[src/rtl/excess3_decoder_if.sv]
// Excess-3 digit input and binary word output handshake bundle.
// The producer/sink side uses master; the decoder uses slave.
interface excess3_decoder_if #(
  parameter int OUT_W = 14,
  parameter int CW    = 3
);
  logic             in_valid;
  logic             in_ready;
  logic [3:0]       in_digit;
  logic             in_last;
  logic             out_valid;
  logic             out_ready;
  logic [OUT_W-1:0] out_value;
  logic [1:0]       out_err;
  logic [CW-1:0]    out_ndig;

  modport master (
    output in_valid, in_digit, in_last, out_ready,
    input  in_ready, out_valid, out_value, out_err, out_ndig
  );

  modport slave (
    input  in_valid, in_digit, in_last, out_ready,
    output in_ready, out_valid, out_value, out_err, out_ndig
  );
endinterface

[src/rtl/excess3_decoder.sv]
// Accumulates MSB-first excess-3 digits into a binary word; result valid one cycle after the last accept.
// in_ready is low while a finished word waits for out_ready; the 7-segment output shows the last accepted digit.
module excess3_decoder #(
  parameter int NDIGITS = 4,
  parameter int OUT_W   = 14,
  parameter int CW      = $clog2(NDIGITS + 1)
) (
  input  logic                clk,
  input  logic                rst,
  excess3_decoder_if.slave    bus,
  output logic [6:0]          seg
);

  function automatic longint unsigned pow10(input int n);
    longint unsigned p;
    p = 64'd1;
    for (int i = 0; i < n; i++) p = p * 64'd10;
    return p;
  endfunction

  localparam longint unsigned MAX_VAL  = pow10(NDIGITS) - 64'd1;
  localparam longint unsigned OUT_SPAN = 64'd1 << OUT_W;

  generate
    if (OUT_SPAN <= MAX_VAL) begin : g_width_check
      $error("excess3_decoder: OUT_W too narrow for NDIGITS decimal digits");
    end
  endgenerate

  typedef enum logic {
    ACC  = 1'b0,
    DONE = 1'b1
  } state_t;

  // Active-low {a,b,c,d,e,f,g}; anything outside 0..9 or an invalid code blanks the display.
  function automatic logic [6:0] seg_pat(input logic ok, input logic [3:0] d);
    logic [6:0] p;
    p = 7'b1111111;
    if (ok) begin
      case (d)
        4'd0:    p = 7'b0000001;
        4'd1:    p = 7'b1001111;
        4'd2:    p = 7'b0010010;
        4'd3:    p = 7'b0000110;
        4'd4:    p = 7'b1001100;
        4'd5:    p = 7'b0100100;
        4'd6:    p = 7'b1100000;
        4'd7:    p = 7'b0001111;
        4'd8:    p = 7'b0000000;
        4'd9:    p = 7'b0001100;
        default: p = 7'b1111111;
      endcase
    end
    return p;
  endfunction

  state_t           r_state;
  logic [OUT_W-1:0] r_acc;
  logic [CW-1:0]    r_cnt;
  logic [1:0]       r_err;
  logic             r_out_valid;
  logic [OUT_W-1:0] r_out_value;
  logic [1:0]       r_out_err;
  logic [CW-1:0]    r_out_ndig;
  logic [6:0]       r_seg;

  logic             w_code_ok;
  logic [3:0]       w_d;
  logic [OUT_W-1:0] w_acc_next;
  logic [CW-1:0]    w_cnt_next;
  logic             w_full;
  logic             w_final;
  logic [1:0]       w_err_next;
  logic [6:0]       w_seg_next;

  assign w_code_ok  = (bus.in_digit >= 4'd3) && (bus.in_digit <= 4'd12);
  assign w_d        = w_code_ok ? (bus.in_digit - 4'd3) : 4'd0;
  // acc*10 as shift-add; the width check above guarantees it cannot overflow.
  assign w_acc_next = (r_acc << 3) + (r_acc << 1) + OUT_W'(w_d);
  assign w_cnt_next = r_cnt + CW'(1);
  assign w_full     = (w_cnt_next == CW'(NDIGITS));
  assign w_final    = bus.in_last | w_full;
  assign w_err_next = {r_err[1] | (w_full & ~bus.in_last), r_err[0] | ~w_code_ok};
  assign w_seg_next = seg_pat(w_code_ok, w_d);

  always_ff @(posedge clk) begin
    if (rst) begin
      r_state     <= ACC;
      r_acc       <= '0;
      r_cnt       <= '0;
      r_err       <= '0;
      r_out_valid <= 1'b0;
      r_out_value <= '0;
      r_out_err   <= '0;
      r_out_ndig  <= '0;
      r_seg       <= 7'b1111111;
    end else begin
      case (r_state)
        ACC: begin
          if (bus.in_valid) begin
            r_acc <= w_acc_next;
            r_cnt <= w_cnt_next;
            r_err <= w_err_next;
            r_seg <= w_seg_next;
            if (w_final) begin
              r_state     <= DONE;
              r_out_valid <= 1'b1;
              r_out_value <= w_acc_next;
              r_out_err   <= w_err_next;
              r_out_ndig  <= w_cnt_next;
            end
          end
        end
        DONE: begin
          // Result fields stay as-is after the handshake; only the word state is cleared.
          if (r_out_valid && bus.out_ready) begin
            r_state     <= ACC;
            r_out_valid <= 1'b0;
            r_acc       <= '0;
            r_cnt       <= '0;
            r_err       <= '0;
          end
        end
      endcase
    end
  end

  assign bus.in_ready  = (r_state == ACC);
  assign bus.out_valid = r_out_valid;
  assign bus.out_value = r_out_value;
  assign bus.out_err   = r_out_err;
  assign bus.out_ndig  = r_out_ndig;
  assign seg           = r_seg;

endmodule

[src/flat_wrapper.sv]
// flat-port wrapper written by rule: the top's interface ports become plain ports
module excess3_decoder_flat 
#(
  parameter int NDIGITS = 4,
  parameter int OUT_W   = 14,
  parameter int CW      = $clog2(NDIGITS + 1)
)
  (clk, rst, seg, bus_in_valid, bus_in_digit, bus_in_last, bus_out_ready, bus_in_ready, bus_out_valid, bus_out_value, bus_out_err, bus_out_ndig);
  excess3_decoder_if #(.OUT_W(OUT_W), .CW(CW)) bus_i ();
  input  logic clk;
  input  logic rst;
  output logic [6:0] seg;
  input wire logic [$bits(bus_i.in_valid)-1:0] bus_in_valid;
  input wire logic [$bits(bus_i.in_digit)-1:0] bus_in_digit;
  input wire logic [$bits(bus_i.in_last)-1:0] bus_in_last;
  input wire logic [$bits(bus_i.out_ready)-1:0] bus_out_ready;
  output wire logic [$bits(bus_i.in_ready)-1:0] bus_in_ready;
  output wire logic [$bits(bus_i.out_valid)-1:0] bus_out_valid;
  output wire logic [$bits(bus_i.out_value)-1:0] bus_out_value;
  output wire logic [$bits(bus_i.out_err)-1:0] bus_out_err;
  output wire logic [$bits(bus_i.out_ndig)-1:0] bus_out_ndig;
  assign bus_i.in_valid = bus_in_valid;
  assign bus_i.in_digit = bus_in_digit;
  assign bus_i.in_last = bus_in_last;
  assign bus_i.out_ready = bus_out_ready;
  assign bus_in_ready = bus_i.in_ready;
  assign bus_out_valid = bus_i.out_valid;
  assign bus_out_value = bus_i.out_value;
  assign bus_out_err = bus_i.out_err;
  assign bus_out_ndig = bus_i.out_ndig;
  excess3_decoder #(.NDIGITS(NDIGITS), .OUT_W(OUT_W), .CW(CW)) u_core (.clk(clk), .rst(rst), .bus(bus_i), .seg(seg));
endmodule
[config.mk]
export PLATFORM = asap7
export DESIGN_NAME = excess3_decoder_flat
export DESIGN_NICKNAME = d
export VERILOG_FILES = /design/src/rtl/excess3_decoder_if.sv /design/src/rtl/excess3_decoder.sv /design/src/flat_wrapper.sv
export SDC_FILE = /design/constraint.sdc
export NUM_CORES = 1
export LEC_CHECK = 0
export ABC_CLOCK_PERIOD_IN_PS = 480
export BUFFER_PORTS_ARGS = -buffer_cell BUFx2_ASAP7_75t_R
export CAP_MARGIN = 15
export CORE_MARGIN = 2
export CORE_UTILIZATION = 50
export CORNER = TC
export DETAILED_ROUTE_END_ITERATION = 10
export PLACE_DENSITY = 0.73
export SLEW_MARGIN = 20
export SYNTH_ARGS = -nofsm -noshare
export SYNTH_HDL_FRONTEND = slang
export SYNTH_SLANG_ARGS = --single-unit
[constraint.sdc]
# times in ps, capacitances in fF
create_clock -name clk -period 480 [get_ports clk]
set_input_delay 24 -clock clk [delete_from_list [all_inputs] [get_ports clk]]
set_output_delay 24 -clock clk [all_outputs]
set_load 1 [all_outputs]
==> results of run 1 <==
## cell usage after synthesis, types with 11 or more instances
cell	n	area share
AND2x2	19	0.033
AND3x1	17	0.029
AO21x1	34	0.059
AOI21x1	11	0.025
BUFx2	23	0.033
DFFHQNx1	46	0.27
INVx1	59	0.051
NAND2x1	29	0.050
NOR2x1	21	0.036
OA211x2	17	0.039
OA21x2	14	0.028
OAI21x1	11	0.025
OR2x2	11	0.019
OR3x1	36	0.062
XNOR2x2	22	0.070
## per-layer routing
layer / vias up / wire, µm
M7: - / 0
M6: 0 / 0
M5: 0 / 19
M4: 25 / 81
M3: 176 / 481
M2: 1959 / 373
M1: 1490 / -
## flip-flops by register name, indices dropped and copies added, names as in the netlist
name                  cells
u_core.bus.out_value     14
u_core.r_acc             13
u_core.seg                7
u_core.bus.out_ndig       3
u_core.r_cnt              3
u_core.bus.out_err        2
u_core.r_err              2
u_core.bus.out_valid      1
u_core.r_state            1
## metrics by stage
stage | utilization | total power [mW] | hold slack [ps] | instance area, µm² | TNS (ps)
after CTS | 0.5614 | 0.2608 | 0.4145 | 54.51 | 0
after global placement | 0.5536 | 0.2101 | 53.18 | 53.76 | -7.050
after detailed placement | 0.5536 | 0.2108 | 53.16 | 53.76 | -43.62
after floorplan | - | 0.2000 | 35.89 | 50.48 | 0
after global routing | 0.5631 | 0.2682 | 2.682 | 54.68 | 0
final | 0.5631 | 0.2601 | 5.290 | 54.68 | 0
## cells in the final DEF (no fill, tap or decap), drive strengths merged, types with 4 or more instances in the layout
cell type	count
AND2	19
AND3	17
AO21	34
AO32	6
AOI21	11
BUF	61
DFFHQN	46
INV	62
MAJ	5
NAND2	30
NAND3	4
NOR2	21
OA21	14
OA211	17
OAI21	11
OAI22	4
OR2	12
OR3	36
XNOR2	22
XOR2	6
## worst max-delay path: cells and delay by family (launching register included)
kind,cells,cell delay [ps]
AOI/OAI and AO/OA,4,129
buffers and inverters,2,48
xor gates and xnor gates,1,46
and+or+nand+nor,2,54
DFF,1,63
adders and majority gates,2,119
## logic make-up (layout without fill, tap and decap cells)
family                   count (synthesis)  count (layout)
AND/OR/NAND/NOR                        147             147
AO/OA/AOI/OAI                          110             110
buffers and inverters                   90             123
flip-flops                              46              46
XOR/XNOR                                28              28
adder cells (fa/ha/maj)                  7               7
## report_power, final
part	internal [mW]	switching [mW]
registers	0.122	0.00752
clock network	0.0139	0.0403
logic	0.0367	0.0397
## timing repair
item                                   CTS  global route
setup buffers                            0             1
hold buffers                             2             1
endpoints found under the hold margin    4             1
setup endpoints to repair                0             1
## final cells by class
cell class	count	area share
Clock inverter	3	0.004533
Clock buffer	5	0.006667
Sequential cell	46	0.2453
Tap cell	72	0.03840
Multi-Input combinational cell	292	0.5787
Inverter	59	0.04720
Timing Repair Buffer	56	0.07920
## worst paths after layout
kind | from | endpoint | slack, ps | depth (start not counted)
min | bus_out_ready | u_core.r_state | 5 | 4
max reg2reg | u_core.r_acc[0] | u_core.r_acc[8] | 22 | 11
max | u_core.r_acc[0] | u_core.r_acc[8] | 22 | 11
min reg2reg | u_core.r_err[1] | u_core.r_err[1] | 52 | 1
==> flow_results.xml, run 1 <==
<?xml version="1.0" encoding="UTF-8"?>
<metrics>
  <group name="pwr">
    <metric name="power.ir.vdd_worst" unit="V">0.001647</metric>
    <metric name="leakagePower" unit="nW">50.88</metric>
    <metric name="cellPowerDensity" unit="nW/µm²">4758</metric>
  </group>
  <group name="cells_and_area">
    <metric name="nets" unit="">471</metric>
    <metric name="antennaDiodeCount" unit="">0</metric>
    <metric name="drive_gt1_frac" unit="">0.3557</metric>
    <metric name="finish.cell_count_without_fillers" unit="">533</metric>
    <metric name="area.sequential" unit="µm²">13.41</metric>
    <metric name="multi_input_comb_area" unit="µm²">31.64</metric>
    <metric name="area_growth_syn_to_layout" unit="%">8.319</metric>
    <metric name="number_of_filler_cells_placed_in_the_layout" unit="">526</metric>
  </group>
  <group name="route">
    <metric name="drtPass1Iterations" unit="">4</metric>
    <metric name="route.detailed.wl_per_inst" unit="µm">1.794</metric>
    <metric name="first_iter_violations" unit="">68</metric>
    <metric name="detail_route.vias_per_cell" unit="">6.848</metric>
    <metric name="totalWireLength" unit="µm">956</metric>
    <metric name="routed-via-count" unit="">3650</metric>
    <metric name="antenna_violating_nets_post_route" unit="">0</metric>
    <metric name="remaining_drc_errors" unit="">0</metric>
  </group>
  <group name="synth">
    <metric name="seq_area_frac_synth" unit="">0.2657</metric>
    <metric name="post_synthesis_share_of_cell_area_spent_on_xor_and_xnor_gates" unit="">0.08925</metric>
    <metric name="largest_family_of_logic_cells_by_synthesized_area" unit="">simple AND/OR/NAND/NOR gates</metric>
    <metric name="post_synth_fa_ha_maj_area_fraction" unit="">0.02109</metric>
    <metric name="syn-num-nets" unit="">439</metric>
    <metric name="syn-instance-count" unit="">428</metric>
    <metric name="synth-warning-count" unit="">1</metric>
    <metric name="synth.distinct_cells" unit="">40</metric>
    <metric name="flops_latches_synth" unit="">46</metric>
    <metric name="yosys.area_share.simple" unit="">0.2675</metric>
    <metric name="synth_async_sr_flop_share" unit="">0</metric>
    <metric name="mean_instance_size_in_the_synthesized_netlist" unit="µm²">0.1179</metric>
    <metric name="synth-compound-area-share" unit="">0.2490</metric>
    <metric name="synth_area" unit="µm²">50.48</metric>
    <metric name="synth_flop_cell" unit="">DFFHQNx1</metric>
  </group>
  <group name="clocking">
    <metric name="cts_max_path_buffers" unit="">2</metric>
    <metric name="clkTransAtPathRegs" unit="ps">44</metric>
    <metric name="cts_tree" unit="">done</metric>
    <metric name="ctsHtreeMaxLevel" unit="">2</metric>
    <metric name="number_of_cts_inserted_buffers" unit="">5</metric>
    <metric name="clk_latency" unit="ps">59</metric>
    <metric name="root_buffer" unit="">BUFx2</metric>
    <metric name="post_cts_resize_count" unit="">0</metric>
    <metric name="cts_num_sinks" unit="">46</metric>
  </group>
  <group name="sta">
    <metric name="report.final.setup_viol" unit="">0</metric>
    <metric name="finClkSkew" unit="ps">6.690</metric>
    <metric name="period_needed" unit="ps">457.9</metric>
    <metric name="worst_pin_slew" unit="ps">134.2</metric>
    <metric name="timing.final.crit_share" unit="">0.9539</metric>
    <metric name="grt_setup_unrepaired" unit="">no</metric>
    <metric name="fin_ws" unit="ps">22.11</metric>
    <metric name="clock.fmax" unit="MHz">2184</metric>
    <metric name="maxSlewViolCount" unit="">0</metric>
    <metric name="final_hold_viol_count" unit="">0</metric>
    <metric name="timing.max_slew.rel_slack" unit="">0.5806</metric>
  </group>
  <group name="critical_path">
    <metric name="cp_cell_sequence" unit="">INVx1 &gt; FAx1 &gt; INVx1 &gt; FAx1 &gt; OR2x2 &gt; AO21x1 &gt; OA211x2 &gt; AOI221x1 &gt; XNOR2x2 &gt; AO32x1 &gt; AND2x2</metric>
    <metric name="crit_path_max_fanout" unit="">6</metric>
    <metric name="worst_path_max_delay_cell" unit="">FAx1</metric>
    <metric name="criticalPathCategory" unit="">reg2reg</metric>
    <metric name="critPathRequiredTime" unit="ps">540</metric>
    <metric name="cp_endpoint_kind" unit="">flip-flop</metric>
    <metric name="start_kind" unit="">flip-flop</metric>
    <metric name="arrival" unit="ps">518</metric>
    <metric name="crit_path_max_incr_delay" unit="ps">86</metric>
  </group>
  <group name="floorplanning">
    <metric name="die_h" unit="µm">14.05</metric>
    <metric name="floorplan.die_area" unit="µm²">197.3</metric>
    <metric name="die_span_x" unit="µm">14.05</metric>
    <metric name="placement_rows" unit="">36</metric>
    <metric name="io_pins" unit="">37</metric>
    <metric name="core_area" unit="µm²">97.10</metric>
    <metric name="initial_utilization" unit="">0.5198</metric>
  </group>
  <group name="place">
    <metric name="dpl.hpwl" unit="µm">734.7</metric>
    <metric name="placement.setup.worst_slack" unit="ps">-16.02</metric>
    <metric name="placed_cells_incl_taps" unit="">521</metric>
    <metric name="buffer_ports.inserted" unit="">36</metric>
    <metric name="gp_congestion" unit="">0.5528</metric>
  </group>
  <group name="flow_run">
    <metric name="max_cap_viol_count" unit="">0</metric>
  </group>
  <group name="global_routing">
    <metric name="groute.usage.overall" unit="">0.05890</metric>
    <metric name="use_m4" unit="">0.01762</metric>
    <metric name="grt.overflow.total" unit="">0</metric>
    <metric name="busiest_layer" unit="">M2</metric>
    <metric name="grt_max_degree" unit="">29</metric>
    <metric name="m2_demand_to_capacity_share_in_global_routing" unit="">0.1306</metric>
    <metric name="via_count_of_the_first_global_routing_pass" unit="">3394</metric>
    <metric name="grt_pass1_wl" unit="µm">1574</metric>
    <metric name="global_route.usage.m3" unit="">0.1247</metric>
  </group>
  <group name="worst_hold_path">
    <metric name="hold_path_class" unit="">in2reg</metric>
  </group>
  <group name="outcome">
    <metric name="status" unit="">completed</metric>
  </group>
</metrics>
Note: power is estimated with default switching activity, not from simulation.
==> inputs of run 2 (changes only) <==
Settings changed: ABC_CLOCK_PERIOD_IN_PS 480 to 520, PLACE_DENSITY 0.73 to 0.71, SLEW_MARGIN 20 to unset.
Clock period 480 ps to 520 ps, I/O delays scaled along.
==> run 2 against run 1 <==
- core utilization is 0.26 points lower
- routed wire length up 0.63%
- largest cell class unchanged
- clock power rose by 1%
- final cell count shrank 1.3%
- first-iteration DRC count grew 19%
- critical endpoint unchanged
- via count grew 0.96%
==> flow_results.xml, run 2 (synthesis gave the netlist of run 1 again) <==
<?xml version="1.0" encoding="UTF-8"?>
<metrics>
  <group name="global_routing">
    <metric name="grt_max_degree" unit="">28</metric>
    <metric name="grt_pass1_wl" unit="µm">1571</metric>
    <metric name="grt.overflow.total" unit="">0</metric>
    <metric name="groute.usage.overall" unit="">0.05865</metric>
    <metric name="via_count_of_the_first_global_routing_pass" unit="">3401</metric>
  </group>
  <group name="clocking">
    <metric name="root_buffer" unit="">BUFx2</metric>
    <metric name="cts_num_sinks" unit="">46</metric>
    <metric name="cts.repair_timing.setup_buffer_count" unit="">0</metric>
    <metric name="clk_latency" unit="ps">60</metric>
    <metric name="number_of_cts_inserted_buffers" unit="">5</metric>
    <metric name="clkTransAtPathRegs" unit="ps">49</metric>
    <metric name="cts_max_path_buffers" unit="">2</metric>
    <metric name="cts_tree" unit="">done</metric>
    <metric name="post_cts_resize_count" unit="">0</metric>
    <metric name="hold_buffers" unit="">2</metric>
    <metric name="ctsHtreeMaxLevel" unit="">2</metric>
  </group>
  <group name="floorplanning">
    <metric name="die_h" unit="µm">14.05</metric>
    <metric name="io_pins" unit="">37</metric>
    <metric name="placement_rows" unit="">36</metric>
    <metric name="floorplan.die_area" unit="µm²">197.3</metric>
    <metric name="initial_utilization" unit="">0.5198</metric>
    <metric name="die_span_x" unit="µm">14.05</metric>
    <metric name="core_area" unit="µm²">97.10</metric>
  </group>
  <group name="place">
    <metric name="dpl.hpwl" unit="µm">726.3</metric>
    <metric name="gp_congestion" unit="">0.5665</metric>
    <metric name="buffer_ports.inserted" unit="">36</metric>
    <metric name="placed_cells_incl_taps" unit="">514</metric>
  </group>
  <group name="critical_path">
    <metric name="arrival" unit="ps">549</metric>
    <metric name="crit_path_max_fanout" unit="">6</metric>
    <metric name="cp_endpoint_kind" unit="">flip-flop</metric>
    <metric name="start_kind" unit="">flip-flop</metric>
    <metric name="critPathRequiredTime" unit="ps">581</metric>
    <metric name="criticalPathCategory" unit="">reg2reg</metric>
  </group>
  <group name="pwr">
    <metric name="power.ir.vdd_worst" unit="V">0.001785</metric>
    <metric name="seq_power_share" unit="">0.492</metric>
    <metric name="power.net_switching" unit="mW">0.08443</metric>
    <metric name="cellPowerDensity" unit="nW/µm²">4498</metric>
    <metric name="clk_network_pwr_share" unit="">0.225</metric>
    <metric name="combinationalPowerShare" unit="">0.283</metric>
    <metric name="p_sw_frac" unit="">0.3449</metric>
    <metric name="leakagePower" unit="nW">49.95</metric>
    <metric name="power_report.internal_total" unit="mW">0.1603</metric>
  </group>
  <group name="route">
    <metric name="remaining_drc_errors" unit="">0</metric>
    <metric name="route.detailed.wl_per_inst" unit="µm">1.829</metric>
    <metric name="drtPass1Iterations" unit="">3</metric>
    <metric name="routed-via-count" unit="">3685</metric>
    <metric name="totalWireLength" unit="µm">962</metric>
    <metric name="first_iter_violations" unit="">81</metric>
    <metric name="detail_route.vias_per_cell" unit="">7.006</metric>
    <metric name="antenna_violating_nets_post_route" unit="">0</metric>
  </group>
  <group name="cells_and_area">
    <metric name="most_common_cell_after_layout_fill_and_taps_aside" unit="">INVx1</metric>
    <metric name="finish.cell_count_without_fillers" unit="">526</metric>
    <metric name="largest_reg_flops" unit="">14</metric>
    <metric name="drive_gt1_frac" unit="">0.3458</metric>
    <metric name="area_growth_syn_to_layout" unit="%">7.828</metric>
    <metric name="nets" unit="">464</metric>
    <metric name="layout_common_cells" unit="">INVx1, DFFHQNx1, BUFx2</metric>
    <metric name="antennaDiodeCount" unit="">0</metric>
    <metric name="number_of_filler_cells_placed_in_the_layout" unit="">516</metric>
  </group>
  <group name="sta">
    <metric name="clock.fmax" unit="MHz">2051</metric>
    <metric name="final_hold_viol_count" unit="">0</metric>
    <metric name="grt_setup_unrepaired" unit="">no</metric>
    <metric name="worst_pin_slew" unit="ps">182.8</metric>
    <metric name="period_needed" unit="ps">487.6</metric>
    <metric name="finClkSkew" unit="ps">6.670</metric>
    <metric name="timing.setup.tns" unit="ps">0</metric>
    <metric name="maxSlewViolCount" unit="">0</metric>
    <metric name="timing.final.crit_share" unit="">0.9378</metric>
    <metric name="report.final.setup_viol" unit="">0</metric>
    <metric name="timing.max_slew.rel_slack" unit="">0.4288</metric>
  </group>
  <group name="flow_run">
    <metric name="max_cap_viol_count" unit="">0</metric>
  </group>
  <group name="worst_hold_path">
    <metric name="hold_path_class" unit="">in2reg</metric>
  </group>
  <group name="outcome">
    <metric name="status" unit="">completed</metric>
  </group>
</metrics>
run 2: path summary, 6_finish.rpt:
kind	slack, ps	endpoint	depth (start not counted)	start
hold / removal	4	u_core.r_state	4	bus_out_ready
hold reg to reg	53	u_core.r_err[1]	1	u_core.r_err[1]
setup / recovery	32	u_core.r_acc[8]	11	u_core.r_acc[0]
setup reg to reg	32	u_core.r_acc[8]	11	u_core.r_acc[0]
run 2: per-layer routing:
metal | up-vias | routed length, µm | GRT usage
M2 | 2020 | 406 | 0.1385
M6 | 0 | 0 | 0
M3 | 160 | 460 | 0.1174
M4 | 27 | 76 | 0.01702
M7 | - | 0 | 0
M5 | 0 | 18 | 0.01045
M1 | 1478 | - | -
run 2: power groups by stage:
stage          Sequential, mW  Combinational [mW]  Clock (mW)
6_report                0.121              0.0693      0.0550
5_1_grt                 0.121              0.0727      0.0593
4_1_cts                 0.121              0.0690      0.0557
3_5_place_dp            0.125              0.0685           0
3_3_place_gp            0.125              0.0682           0
2_1_floorplan           0.121              0.0635           0
run 2: worst max-delay path: stages (launching register included):
cell and delay (ps):
DFFHQNx1 72, INVx1 28, FAx1 89, INVx1 28
FAx1 38, OR2x2 35, AO21x1 21, OA211x2 40
AOI221x1 38, XNOR2x2 48, AO32x1 31, AND2x2 20
run 2: final cells by class:
type                       instances  area [µm²]  share of cell area
sequential                        46       13.41              0.2465
timing repair buffer              49       3.776             0.06938
multi-input combinational        292       31.64              0.5813
inverter                          59       2.581             0.04741
tap                               72       2.100             0.03857
clock buffer                       5      0.3645            0.006697
clock inverter                     3      0.5540             0.01018
run 2: per-stage QoR:
| step | hold slack (ps) | utilization | cell area (µm²) | setup WS, ps | power (mW) |
|---|---|---|---|---|---|
| 5_1_grt | 1.934 | 0.5605 | 54.43 | 6.582 | 0.2533 |
| 6_report | 4.452 | 0.5605 | 54.43 | 32.36 | 0.2448 |
| 4_1_cts | 0.7749 | 0.5583 | 54.21 | 31.09 | 0.2453 |
| 2_1_floorplan | 37.89 | - | 50.48 | 34.65 | 0.1847 |
| 3_5_place_dp | 53.25 | 0.5473 | 53.14 | 9.294 | 0.1939 |
| 3_3_place_gp | 53.23 | 0.5473 | 53.14 | 17.91 | 0.1935 |
